$ cat src/rtl/multiword_add_seq_if.sv
// Request/result bus of the sequential multi-word adder.
// The sub signal exists only when MULTIWORD_ADD_SEQ_SUB_EN is defined.
interface multiword_add_seq_if #(
    parameter int SLICES = 4
);
    logic                  in_valid;
    logic                  in_ready;
    logic [16*SLICES-1:0]  A;
    logic [16*SLICES-1:0]  B;
    logic                  cin;
`ifdef MULTIWORD_ADD_SEQ_SUB_EN
    logic                  sub;
`endif
    logic                  out_valid;
    logic                  out_ready;
    logic [16*SLICES-1:0]  S;
    logic                  C;

`ifdef MULTIWORD_ADD_SEQ_SUB_EN
    // Block side: accepts requests, produces results.
    modport slave (
        input  in_valid, A, B, cin, sub, out_ready,
        output in_ready, out_valid, S, C
    );
    // Requester/consumer side.
    modport master (
        output in_valid, A, B, cin, sub, out_ready,
        input  in_ready, out_valid, S, C
    );
`else
    // Block side: accepts requests, produces results.
    modport slave (
        input  in_valid, A, B, cin, out_ready,
        output in_ready, out_valid, S, C
    );
    // Requester/consumer side.
    modport master (
        output in_valid, A, B, cin, out_ready,
        input  in_ready, out_valid, S, C
    );
`endif
endinterface

$ cat src/rtl/multiword_add_seq.sv
// Sequential multi-word adder: adds two 16*SLICES-bit operands one 16-bit
// slice per cycle through a shared external 16-bit adder, LSB slice first.
// Optional subtract mode (A-B via A + ~B + 1) is enabled by defining
// MULTIWORD_ADD_SEQ_SUB_EN. SLICES must be in 2..8.
module multiword_add_seq #(
    parameter int SLICES = 4
) (
    input  logic                clk,
    input  logic                rst_n,
    multiword_add_seq_if.slave  io,
    output logic [15:0]         add_a,
    output logic [15:0]         add_b,
    output logic                add_cin,
    input  logic [15:0]         add_s,
    input  logic                add_c,
    output logic                busy
);
    localparam int IW = $clog2(SLICES);
    localparam logic [IW-1:0] LAST = IW'(SLICES - 1);

    typedef enum logic [1:0] {IDLE, RUN, DONE} state_t;

    state_t                   state_q;
    logic [IW-1:0]            idx_q;
    logic                     carry_q;
    logic [SLICES-1:0][15:0]  a_q;
    logic [SLICES-1:0][15:0]  b_q;
    logic [SLICES-1:0][15:0]  s_q;
    logic [SLICES-1:0][15:0]  s_d;
    logic                     c_q;
    logic                     in_ready_q;
    logic                     out_valid_q;
    logic                     busy_q;
    logic                     cin_eff;
    logic                     sub_eff;

`ifdef MULTIWORD_ADD_SEQ_SUB_EN
    logic                     sub_q;
    // Subtraction starts with carry 1 to complete the two's complement of B.
    assign cin_eff = io.sub ? 1'b1 : io.cin;
    assign sub_eff = sub_q;
`else
    assign cin_eff = io.cin;
    assign sub_eff = 1'b0;
`endif

    // Shared adder operands are only driven while a slice is being processed.
    always_comb begin
        add_a   = '0;
        add_b   = '0;
        add_cin = 1'b0;
        if (state_q == RUN) begin
            add_a   = a_q[idx_q];
            add_b   = sub_eff ? ~b_q[idx_q] : b_q[idx_q];
            add_cin = carry_q;
        end
    end

    // Result image with the current slice's sum merged in.
    always_comb begin
        s_d = s_q;
        if (state_q == RUN)
            s_d[idx_q] = add_s;
    end

    // Control FSM with registered handshake outputs; operands are latched at
    // acceptance so later changes on the bus cannot corrupt the result.
    always_ff @(posedge clk or negedge rst_n) begin
        if (!rst_n) begin
            state_q     <= IDLE;
            idx_q       <= '0;
            carry_q     <= 1'b0;
            a_q         <= '0;
            b_q         <= '0;
            s_q         <= '0;
            c_q         <= 1'b0;
            in_ready_q  <= 1'b1;
            out_valid_q <= 1'b0;
            busy_q      <= 1'b0;
`ifdef MULTIWORD_ADD_SEQ_SUB_EN
            sub_q       <= 1'b0;
`endif
        end else begin
            case (state_q)
                IDLE: begin
                    if (io.in_valid) begin
                        a_q        <= io.A;
                        b_q        <= io.B;
                        carry_q    <= cin_eff;
                        idx_q      <= '0;
`ifdef MULTIWORD_ADD_SEQ_SUB_EN
                        sub_q      <= io.sub;
`endif
                        state_q    <= RUN;
                        in_ready_q <= 1'b0;
                        busy_q     <= 1'b1;
                    end
                end
                RUN: begin
                    s_q     <= s_d;
                    carry_q <= add_c;
                    idx_q   <= idx_q + IW'(1);
                    if (idx_q == LAST) begin
                        c_q         <= add_c;
                        idx_q       <= '0;
                        state_q     <= DONE;
                        out_valid_q <= 1'b1;
                    end
                end
                DONE: begin
                    if (io.out_ready) begin
                        state_q     <= IDLE;
                        out_valid_q <= 1'b0;
                        busy_q      <= 1'b0;
                        in_ready_q  <= 1'b1;
                    end
                end
                default: begin
                    state_q     <= IDLE;
                    idx_q       <= '0;
                    out_valid_q <= 1'b0;
                    busy_q      <= 1'b0;
                    in_ready_q  <= 1'b1;
                end
            endcase
        end
    end

    assign io.in_ready  = in_ready_q;
    assign io.out_valid = out_valid_q;
    assign io.S         = s_q;
    assign io.C         = c_q;
    assign busy         = busy_q;

endmodule
$ cat src/flat_wrapper.sv
// flat-port wrapper written by rule: the top's interface ports become plain ports
module multiword_add_seq_flat 
#(
    parameter int SLICES = 4
)
  (clk, rst_n, add_a, add_b, add_cin, add_s, add_c, busy, io_in_valid, io_A, io_B, io_cin, io_out_ready, io_in_ready, io_out_valid, io_S, io_C);
  multiword_add_seq_if #(.SLICES(SLICES)) io_i ();
  input  logic clk;
  input  logic rst_n;
  output logic [15:0] add_a;
  output logic [15:0] add_b;
  output logic add_cin;
  input  logic [15:0] add_s;
  input  logic add_c;
  output logic busy;
  input wire logic [$bits(io_i.in_valid)-1:0] io_in_valid;
  input wire logic [$bits(io_i.A)-1:0] io_A;
  input wire logic [$bits(io_i.B)-1:0] io_B;
  input wire logic [$bits(io_i.cin)-1:0] io_cin;
  input wire logic [$bits(io_i.out_ready)-1:0] io_out_ready;
  output wire logic [$bits(io_i.in_ready)-1:0] io_in_ready;
  output wire logic [$bits(io_i.out_valid)-1:0] io_out_valid;
  output wire logic [$bits(io_i.S)-1:0] io_S;
  output wire logic [$bits(io_i.C)-1:0] io_C;
  assign io_i.in_valid = io_in_valid;
  assign io_i.A = io_A;
  assign io_i.B = io_B;
  assign io_i.cin = io_cin;
  assign io_i.out_ready = io_out_ready;
  assign io_in_ready = io_i.in_ready;
  assign io_out_valid = io_i.out_valid;
  assign io_S = io_i.S;
  assign io_C = io_i.C;
  multiword_add_seq #(.SLICES(SLICES)) u_core (.clk(clk), .rst_n(rst_n), .io(io_i), .add_a(add_a), .add_b(add_b), .add_cin(add_cin), .add_s(add_s), .add_c(add_c), .busy(busy));
endmodule
$ cat config.mk
export PLATFORM = ihp-sg13g2
export DESIGN_NAME = multiword_add_seq_flat
export DESIGN_NICKNAME = d
export VERILOG_FILES = /design/src/rtl/multiword_add_seq_if.sv /design/src/rtl/multiword_add_seq.sv /design/src/flat_wrapper.sv
export SDC_FILE = /design/constraint.sdc
export NUM_CORES = 1
export LEC_CHECK = 0
export ABC_AREA = 1
export BUFFER_PORTS_ARGS = -buffer_cell sg13g2_buf_4
export CAP_MARGIN = 30
export CORE_MARGIN = 24
export CORE_UTILIZATION = 45
export CTS_CLUSTER_SIZE = 6
export DETAILED_ROUTE_END_ITERATION = 8
export GPL_TIMING_DRIVEN = 0
export PLACE_DENSITY = 0.8
export SYNTH_ARGS = -nofsm -noshare
export SYNTH_HDL_FRONTEND = slang
export SYNTH_SLANG_ARGS = --single-unit
$ cat constraint.sdc
create_clock -name clk -period 1.05 [get_ports clk]
set_input_delay 0.0525 -clock clk [delete_from_list [all_inputs] [get_ports clk]]
set_output_delay 0.0525 -clock clk [all_outputs]
set_load 0.02 [all_outputs]
## Word level (Yosys, flattened, before mapping)

Cells that the tools add are included.

| operators by class | value |
|---|---|
| add/subtract/negate cells | 1 |
| multiply operators | 0 |
| div/mod/pow operators | 0 |
| magnitude comparators | 2 |
| equal/unequal tests | 6 |
| shift-type cells | 0 |
| mux-type cells | 27 |
| bitwise operators | 3 |
| reductions and logical operators | 10 |

Operator list:

| operator | count |
|---|---|
| 16-bit 2-to-1 mux | 5 |
| 16-bit binary-select mux with 2-bit select | 2 |
| 64-bit bitwise mux | 1 |
| 16-bit demux with 2-bit select | 1 |
| 2-bit one-hot mux with 3 select lines | 2 |
| 2-bit 2-to-1 mux | 5 |
| 1-bit one-hot mux with 3 select lines | 3 |
| 3-bit AND reduction | 3 |
| 2-bit AND reduction | 4 |
| 1-bit 2-to-1 mux | 7 |
| 2-bit != test, second input constant | 3 |
| 2-bit == test, second input constant | 2 |
| 2-bit by 3-bit less-than comparator with 1-bit output, second input constant | 1 |
| 1-bit NOT | 3 |
| 2-bit by 1-bit adder with 2-bit output, second input constant | 1 |
| 2-bit by 1-bit == test with 1-bit output, second input constant | 1 |
| 2-bit by 1-bit greater-or-equal comparator with 1-bit output, second input constant | 1 |
| 2-bit zero test | 1 |
| 1-bit one-hot mux with 2 select lines | 1 |
| 2-bit nonzero test | 1 |
| 1-bit logical AND | 1 |

| word-level totals | value |
|---|---|
| bits in registers | 201 |
| latch bits | 0 |
| RAM bits | 0 |
| memory bits (read-only) | 0 |
| input bits | 150 |
| output and inout bits | 101 |
| word-level logic and storage cells | 68 |
| memories kept | 0 |

## Longest topological paths before layout

Gate-level depths: netlist of the first run.

| logic depth | value |
|---|---|
| word-level depth | 5 |
| gate-level depth with buffers | 9 |
| depth with buffers taken out | 6 |

## Worst setup path after synthesis of the first run

OpenSTA, ideal clock, no wires.

| timing path | value |
|---|---|
| kind | register to register |
| start | reg u_core.state_q[0] |
| end | reg u_core.s_q (netlist bit u_core.io.S[21]) |
| setup time | 0.117 ns |
| arrival | 0.749 ns |
| data required time | 0.933 ns |
| setup slack | 0.184 ns |
| cell stages (with the launch flop) | 10 |
| buffers on the path | 3 |
| period minus slack after synthesis | 0.866 ns |
| cells stage by stage | dfrbpq_1 -> inv_4 -> nor2_2 -> buf_8 -> nand3_1 -> buf_4 -> inv_8 -> buf_16 -> nand2_2 -> nand2_1 |

| on the way | value |
|---|---|
| cells in the longest elaborated chain, start to end | 1 |

Ends and longest elaborated chain:

| what | RTL line | text |
|---|---|---|
| start: declaration | multiword_add_seq.sv:23 | `state_t state_q;` |
| start signal: assignment | multiword_add_seq.sv:70 | `state_q <= IDLE;` |
| start signal: assignment | multiword_add_seq.sv:94 | `state_q <= RUN;` |
| start signal: assignment | multiword_add_seq.sv:106 | `state_q <= DONE;` |
| 2-bit by 1-bit == test with 1-bit output | multiword_add_seq.sv:62, multiword_add_seq.sv:84 |  |
| end signal: assignment | multiword_add_seq.sv:75 | `s_q <= '0;` |
| end signal: assignment | multiword_add_seq.sv:100 | `s_q <= s_d;` |
| end: declaration | multiword_add_seq.sv:28 | `logic [SLICES-1:0][15:0] s_q;` |

No other way between the ends.
A chain may end at the register's enable or synchronous reset.

## Final worst setup path of the first run

| timing path | value |
|---|---|
| start | reg u_core.idx_q[0] |
| end | out add_a[11] |

| on the way | value |
|---|---|
| cells in the longest elaborated chain, start to end | 3 |

Ends and longest elaborated chain:

| what | RTL line | text |
|---|---|---|
| start: declaration | multiword_add_seq.sv:24 | `logic [IW-1:0] idx_q;` |
| start signal: assignment | multiword_add_seq.sv:102 | `idx_q <= idx_q + IW'(1);` |
| 16-bit binary-select mux with 2-bit select | multiword_add_seq.sv:53 | `add_a = a_q[idx_q];` |
| 16-bit 2-to-1 mux (implied by the code) | multiword_add_seq.sv:53 |  |
| 16-bit 2-to-1 mux | multiword_add_seq.sv:52 | `if (state_q == RUN) begin` |
| end: declaration | flat_wrapper.sv:10 | `output logic [15:0] add_a;` |

No other way between the ends. The select of a mux whose other input is x is not followed.

==> run metrics, run 1 <==
Worst EP required 1000 ps; Final Max Tran Viols 0; core area 37,940 µm²; failing checks setup timing; RSZ-0062 raised after global routing yes; placed inst area ~22,000 µm²; Max clock buf depth 3; fill cell count 1,242; critical path capture point type output port; max-fanout violation count 0; Residual DRC 0; final core utilization 0.7804; input/output buffers 250; Cells after Synth roughly 1,100; largest net degree at the start of global routing 9; vias in the first global route 10,310; Die H 245.1 µm; Final Wtd Congestion 0.5845; most frequent cell after synthesis nand2_1; P_sw 13.30 mW; Worst setup SP type flip-flop; Max VDD drop between 0.02 and 0.03 V; Skew-Pair Late Insertion Delay 300 ps; min-delay worst type input pin to flip-flop; final wirelength 60,850 µm; num ports 251; cells on worst reg2reg path 9; Clock power frac 0.201; Worst EP arrival 1360 ps; total global routing overflow 0; Sw Ratio 0.2984; Vias/cell 6.149; Hold Path Stages 3; total number of vias approximately 11,000; final setup fails 171; ant diodes 0; Seq/Total Area, Yosys 0.5630; worst slew pin tran approximately 280 ps; Setup Skew 5.948 ps; Final period util 1.347; top_reg_cell synth dfrbpq_1; MaxCap Viol Count 0; Tapcell Cnt 0; Unique masters post-synth 24; # clock sinks approximately 200; Core Rows 51; gr usage total 0.1211; Starting Density 0.4610; syn nets 1,282; share of layout cells above drive strength 1 0.3780; Final HPWL DP between 30,000 and 40,000 µm; Yosys Warn Count 1; Initial DRC Count ~890; Post-Layout Inst Area 29,610 µm²; H-tree depth 3; die width 245.1 µm; Sequential Power Share 0.381; first-pass GRT wire length 83,500 µm; Final min period 1414 ps; Pre-antenna DRT Iters 5; worst-path maximum fanout 8; max_slew headroom 0.8882; wire per inst 35.60 µm; post-synth top area share 0.5630; Syn Area/Cell 15.45 µm²; initial antenna violation count 0; antenna viol nets, final 0; clk slew on worst S/H paths 20 ps; post-synth top area cell dfrbpq_1; Area Growth Syn to Fin 69.29%; Nets 1,854; Peak Freq 707.2 MHz; Pint ~31 mW; mapped cell area 17,490 µm²; DIE AREA around 60,000 µm²; Comb pwr share 0.418; status finished with violations; Post-synth top cells 299 x nand2_1, 201 x dfrbpq_1, 150 x inv_1; flops & latches, synth 201; kind of critical path flip-flop to output port; top cells by area, synth dfrbpq_1 56%, nand2_1 12%, o21ai_1 7.6%; CTS root buffer buf_8; leak pwr 934.7 nW; Num CTS Buffers between 40 and 50; setup ws final -364.0 ps; CTS tree done; Final Hold Viols 0; power per cell area 1505 nW/µm²
==> critical path: stages (launching register included) <==
cell,delay [ps]
dfrbpq_1,180
buf_8,90
nor2_2,90
buf_8,120
buf_8,80
buf_8,80
nand2_2,60
nand2_1,50
nor2_1,40
nor2b_1,110
buf_4,150
==> power by group through the flow <==
stage,sequential (mW),combinational (mW),clock [mW]
6_report,17.0,18.6,8.97
3_5_place_dp,16.7,12.3,0
3_3_place_gp,16.6,11.5,0
2_1_floorplan,17.0,6.22,0
5_1_grt,17.2,19.6,9.27
4_1_cts,16.7,15.7,8.90
==> registers in the layout, summed over array words and instances, names as in the netlist <==
signal               count
u_core.a_q              64
u_core.b_q              64
u_core.busy              1
u_core.carry_q           1
u_core.idx_q             2
u_core.io.C              1
u_core.io.S             64
u_core.io.in_ready       1
u_core.io.out_valid      1
u_core.state_q           2
==> cell type report <==
type	count	area [µm²]	area share
sequential	201	9852	0.3328
timing repair buffer	528	8713	0.2943
multi-input combinational	706	6439	0.2175
clock buffer	50	2050	0.06925
buffer	68	1644	0.05552
inverter	156	909.0	0.03070
==> routing by layer <==
layer	vias to the layer above	wire, µm	track usage
Metal1	4818	-	-
Metal2	5159	31830	0.3107
Metal3	525	24620	0.1786
Metal4	6	4387	0.01006
Metal5	-	16	0
==> metrics by stage <==
stage | instances | setup slack, ps | hold slack, ps | setup TNS [ps] | total power [mW]
after floorplan | 1132 | 184.4 | 143.8 | 0 | 23.19
after global placement | 1382 | -604.8 | 218.3 | -103950 | 28.07
after detailed placement | 1481 | -433.6 | 227.2 | -55570 | 28.96
after CTS | 1694 | -296.6 | 46.69 | -9134 | 41.28
after global routing | 1709 | -432.4 | 56.78 | -24220 | 46.09
final | 1709 | -364.0 | 65.48 | -14780 | 44.57
==> logic make-up after synthesis <==
| group | count (synthesis) | synth area share |
|---|---|---|
| simple gates | 539 | 0.2398 |
| buf+inv | 225 | 0.1103 |
| flops | 201 | 0.5630 |
| compound gates | 167 | 0.08694 |
==> worst paths after layout <==
| check | start | slack, ps | end |
|---|---|---|---|
| worst max-delay path | u_core.idx_q[0] | -360 | add_a[11] |
| worst min-delay path | io_in_valid | 70 | u_core.idx_q[0] |
| worst max register to register | u_core.state_q[1] | -110 | u_core.a_q[63] |
| worst min register to register | u_core.b_q[58] | 290 | u_core.b_q[58] |
| max in group asynchronous | rst_n | 130 | u_core.a_q[19] |
| min in group asynchronous | rst_n | 120 | u_core.io.S[61] |
==> cells in the final DEF, fill, tap and decap left out <==
master,synthesis,layout
buf_16,1,82
nor3_1,32,10
nand2_1,299,194
nor2_1,114,86
dfrbpq_1,201,198
a22oi_1,1,1
dfrbpq_2,0,3
buf_1,7,60
dlygate4sd3_1,0,147
nand2b_1,1,1
a21o_1,1,1
inv_1,150,150
a21oi_1,18,10
nor3_2,1,23
o21ai_1,147,147
nand3b_1,1,1
nand2_2,21,126
inv_8,2,1
buf_4,29,264
nor2b_2,0,11
nand3_1,35,35
buf_8,16,81
nor2_2,2,30
buf_2,16,12
a21oi_2,0,8
inv_4,2,3
inv_16,0,1
inv_2,2,1
nor2b_1,33,22
==> repair_timing <==
item,in CTS,in global routing
setup buffers,17,15
endpoints found under the setup margin,215,204
hold endpoints to repair,196,0
pin swaps,65,29
hold buffers,147,0
resized for setup,268,181
Note: power is estimated with default switching activity, not from simulation.
==> run 2: changes to the inputs <==
--- a/config.mk
+++ b/config.mk
@@ -10,10 +10,13 @@
 export CAP_MARGIN = 30
 export CORE_MARGIN = 24
 export CORE_UTILIZATION = 45
+export CTS_CLUSTER_DIAMETER = 50
 export CTS_CLUSTER_SIZE = 6
 export DETAILED_ROUTE_END_ITERATION = 8
 export GPL_TIMING_DRIVEN = 0
 export PLACE_DENSITY = 0.8
+export SETUP_SLACK_MARGIN = 0.15
+export SLEW_MARGIN = 30
 export SYNTH_ARGS = -nofsm -noshare
 export SYNTH_HDL_FRONTEND = slang
 export SYNTH_SLANG_ARGS = --single-unit
==> run metrics, run 2 (synthesis results as in run 1) <==
Starting Density 0.4610; Comb pwr share 0.456; R2R Path End u_core.a_q[62]; routed wl Metal4 5679 µm; worst-path maximum fanout 8; Die H 245.1 µm; gr usage total 0.1300; Final period util 1.351; final setup fails 217; min-delay worst type input pin to flip-flop; non-filler cells, final 1,766; max-fanout violation count 0; die width 245.1 µm; Setup Skew about 9 ps; Final HPWL DP 38,440 µm; Sequential Power Share 0.354; r2r startpoint u_core.state_q[1]; setup ws final -369.1 ps; Tapcell Cnt 0; P_sw 14.68 mW; power per cell area roughly 1500 nW/µm²; Num CTS Buffers 46; Final Wtd Congestion 0.5845; Initial DRC Count 1,117; Place WS -433.6 ps; ant diodes 0; status finished with violations; Nets 1,903; Worst setup SP type flip-flop; Pre-antenna DRT Iters 5; Metal2 wire length 35,860 µm; most common cell after layout, fill and taps aside buf_4; wire per inst 38.43 µm; share of layout cells above drive strength 1 0.4281; crit path to add_a[5]; Peak Freq ~700 MHz; fill cell count between 900 and 1,000; Multi-input gate area between 6000 and 7000 µm²; max_slew headroom 0.8854; hold_sp io_in_valid; Clock power frac 0.190; CTS root buffer buf_8; core area 37,940 µm²; num ports 251; Sw Ratio 0.3034; Worst EP required 1000 ps; DP Cell Count 1,481; input/output buffers 250; MaxCap Viol Count 0; Final Max Tran Viols 0; worst slew pin tran 287.4 ps; largest net degree at the start of global routing 9; initial antenna violation count 0; worst hold slack 96.12 ps; Skew-Pair Late Insertion Delay 310 ps; total number of vias 11,230; total power 48.39 mW; antenna viol nets, final 0; kind of critical path flip-flop to output port; Pint 33.70 mW; Vias/cell approximately 6.4; R2R setup slack -180 ps; clk slew on worst S/H paths ~20 ps; DIE AREA 60,090 µm²; Worst EP arrival 1370 ps; H-tree depth 3; Metal3 routed WL 26,310 µm; final core utilization 0.8499; Final Hold Viols 0; # clock sinks roughly 200; Final min period 1419 ps; total global routing overflow 0; final wirelength 67,880 µm; leak pwr 858.2 nW; Max clock buf depth 3; first-pass GRT wire length roughly 89,000 µm; RSZ-0062 raised after global routing yes; cells on worst reg2reg path 10; failing checks setup timing; Area Growth Syn to Fin 84.38%; Max VDD drop 0.05369 V; Crit. Startpoint u_core.idx_q[1]; critical path capture point type output port; Residual DRC 0; CTS tree done; commonest cells after routing, fill and taps aside 245 x buf_4, 198 x dfrbpq_1, 162 x nand2_1; Core Rows about 50; vias in the first global route 10,590; register area approximately 9900 µm²
==> run 2: cell count changes in the layout (fill, tap and decap cells not counted), sizes merged <==
| cell | before | now |
|---|---|---|
| buf | 499 | 545 |
| inv | 156 | 167 |
==> run 2: power by group through the flow <==
stage                     Clock, mW  Sequential, mW  Combinational, mW
after global placement            0            16.6               11.5
after global routing           9.48            17.3               23.1
after floorplan                   0            17.0               6.22
final                          9.20            17.1               22.1
after detailed placement          0            16.7               12.3
after CTS                      9.02            16.7               17.9
==> run 2: what timing repair did <==
item                                   4_1_cts  5_1_grt
pin swaps                                   86       78
hold buffers                               147        0
setup endpoints to repair                  220      249
setup buffers                               45       32
endpoints found under the hold margin      196        0
resized for setup                          413      239
==> run 2: critical path, stage by stage (launching register included) <==
cell	delay, ps
dfrbpq_1	190
buf_8	90
buf_16	70
buf_16	80
buf_16	80
buf_16	70
nand3_1	140
nand2_2	80
nor2_2	40
nor2b_1	80
buf_4	130
==> run 2: worst min-delay path by stage <==
| stage | endpoint | depth (start not counted) |
|---|---|---|
| CTS | u_core.carry_q | 5 |
| floorplan | u_core.io.S[21] | 2 |
| finish | u_core.idx_q[0] | 3 |
| global route | u_core.idx_q[0] | 3 |
| global placement | u_core.io.S[21] | 3 |
| detailed placement | u_core.io.S[20] | 3 |
==> run 2: cell type report <==
cell class / count / share of cell area
buffer: 69 / 0.07050
clock buffer: 50 / 0.06358
clock inverter: 11 / 0.002251
inverter: 156 / 0.02847
multi-input combinational: 706 / 0.2077
sequential: 201 / 0.3055
timing repair buffer: 573 / 0.3219
==> run 2: layer usage <==
| metal | global-route usage | vias to the layer above | part of all wire |
|---|---|---|---|
| Metal1 | - | 4936 | - |
| Metal2 | 0.3468 | 5590 | 0.53 |
| Metal3 | 0.1831 | 694 | 0.39 |
| Metal4 | 0.008639 | 6 | 0.084 |
| Metal5 | 0 | - | 0.00041 |
==> run 2: metrics by stage <==
| stage | setup TNS, ps | instance area (µm²) |
|---|---|---|
| floorplan | 0 | 17490 |
| global route | -38710 | 32250 |
| CTS | -10780 | 30140 |
| finish | -29330 | 32250 |
| detailed placement | -55570 | 21840 |
| global placement | -103950 | 21120 |
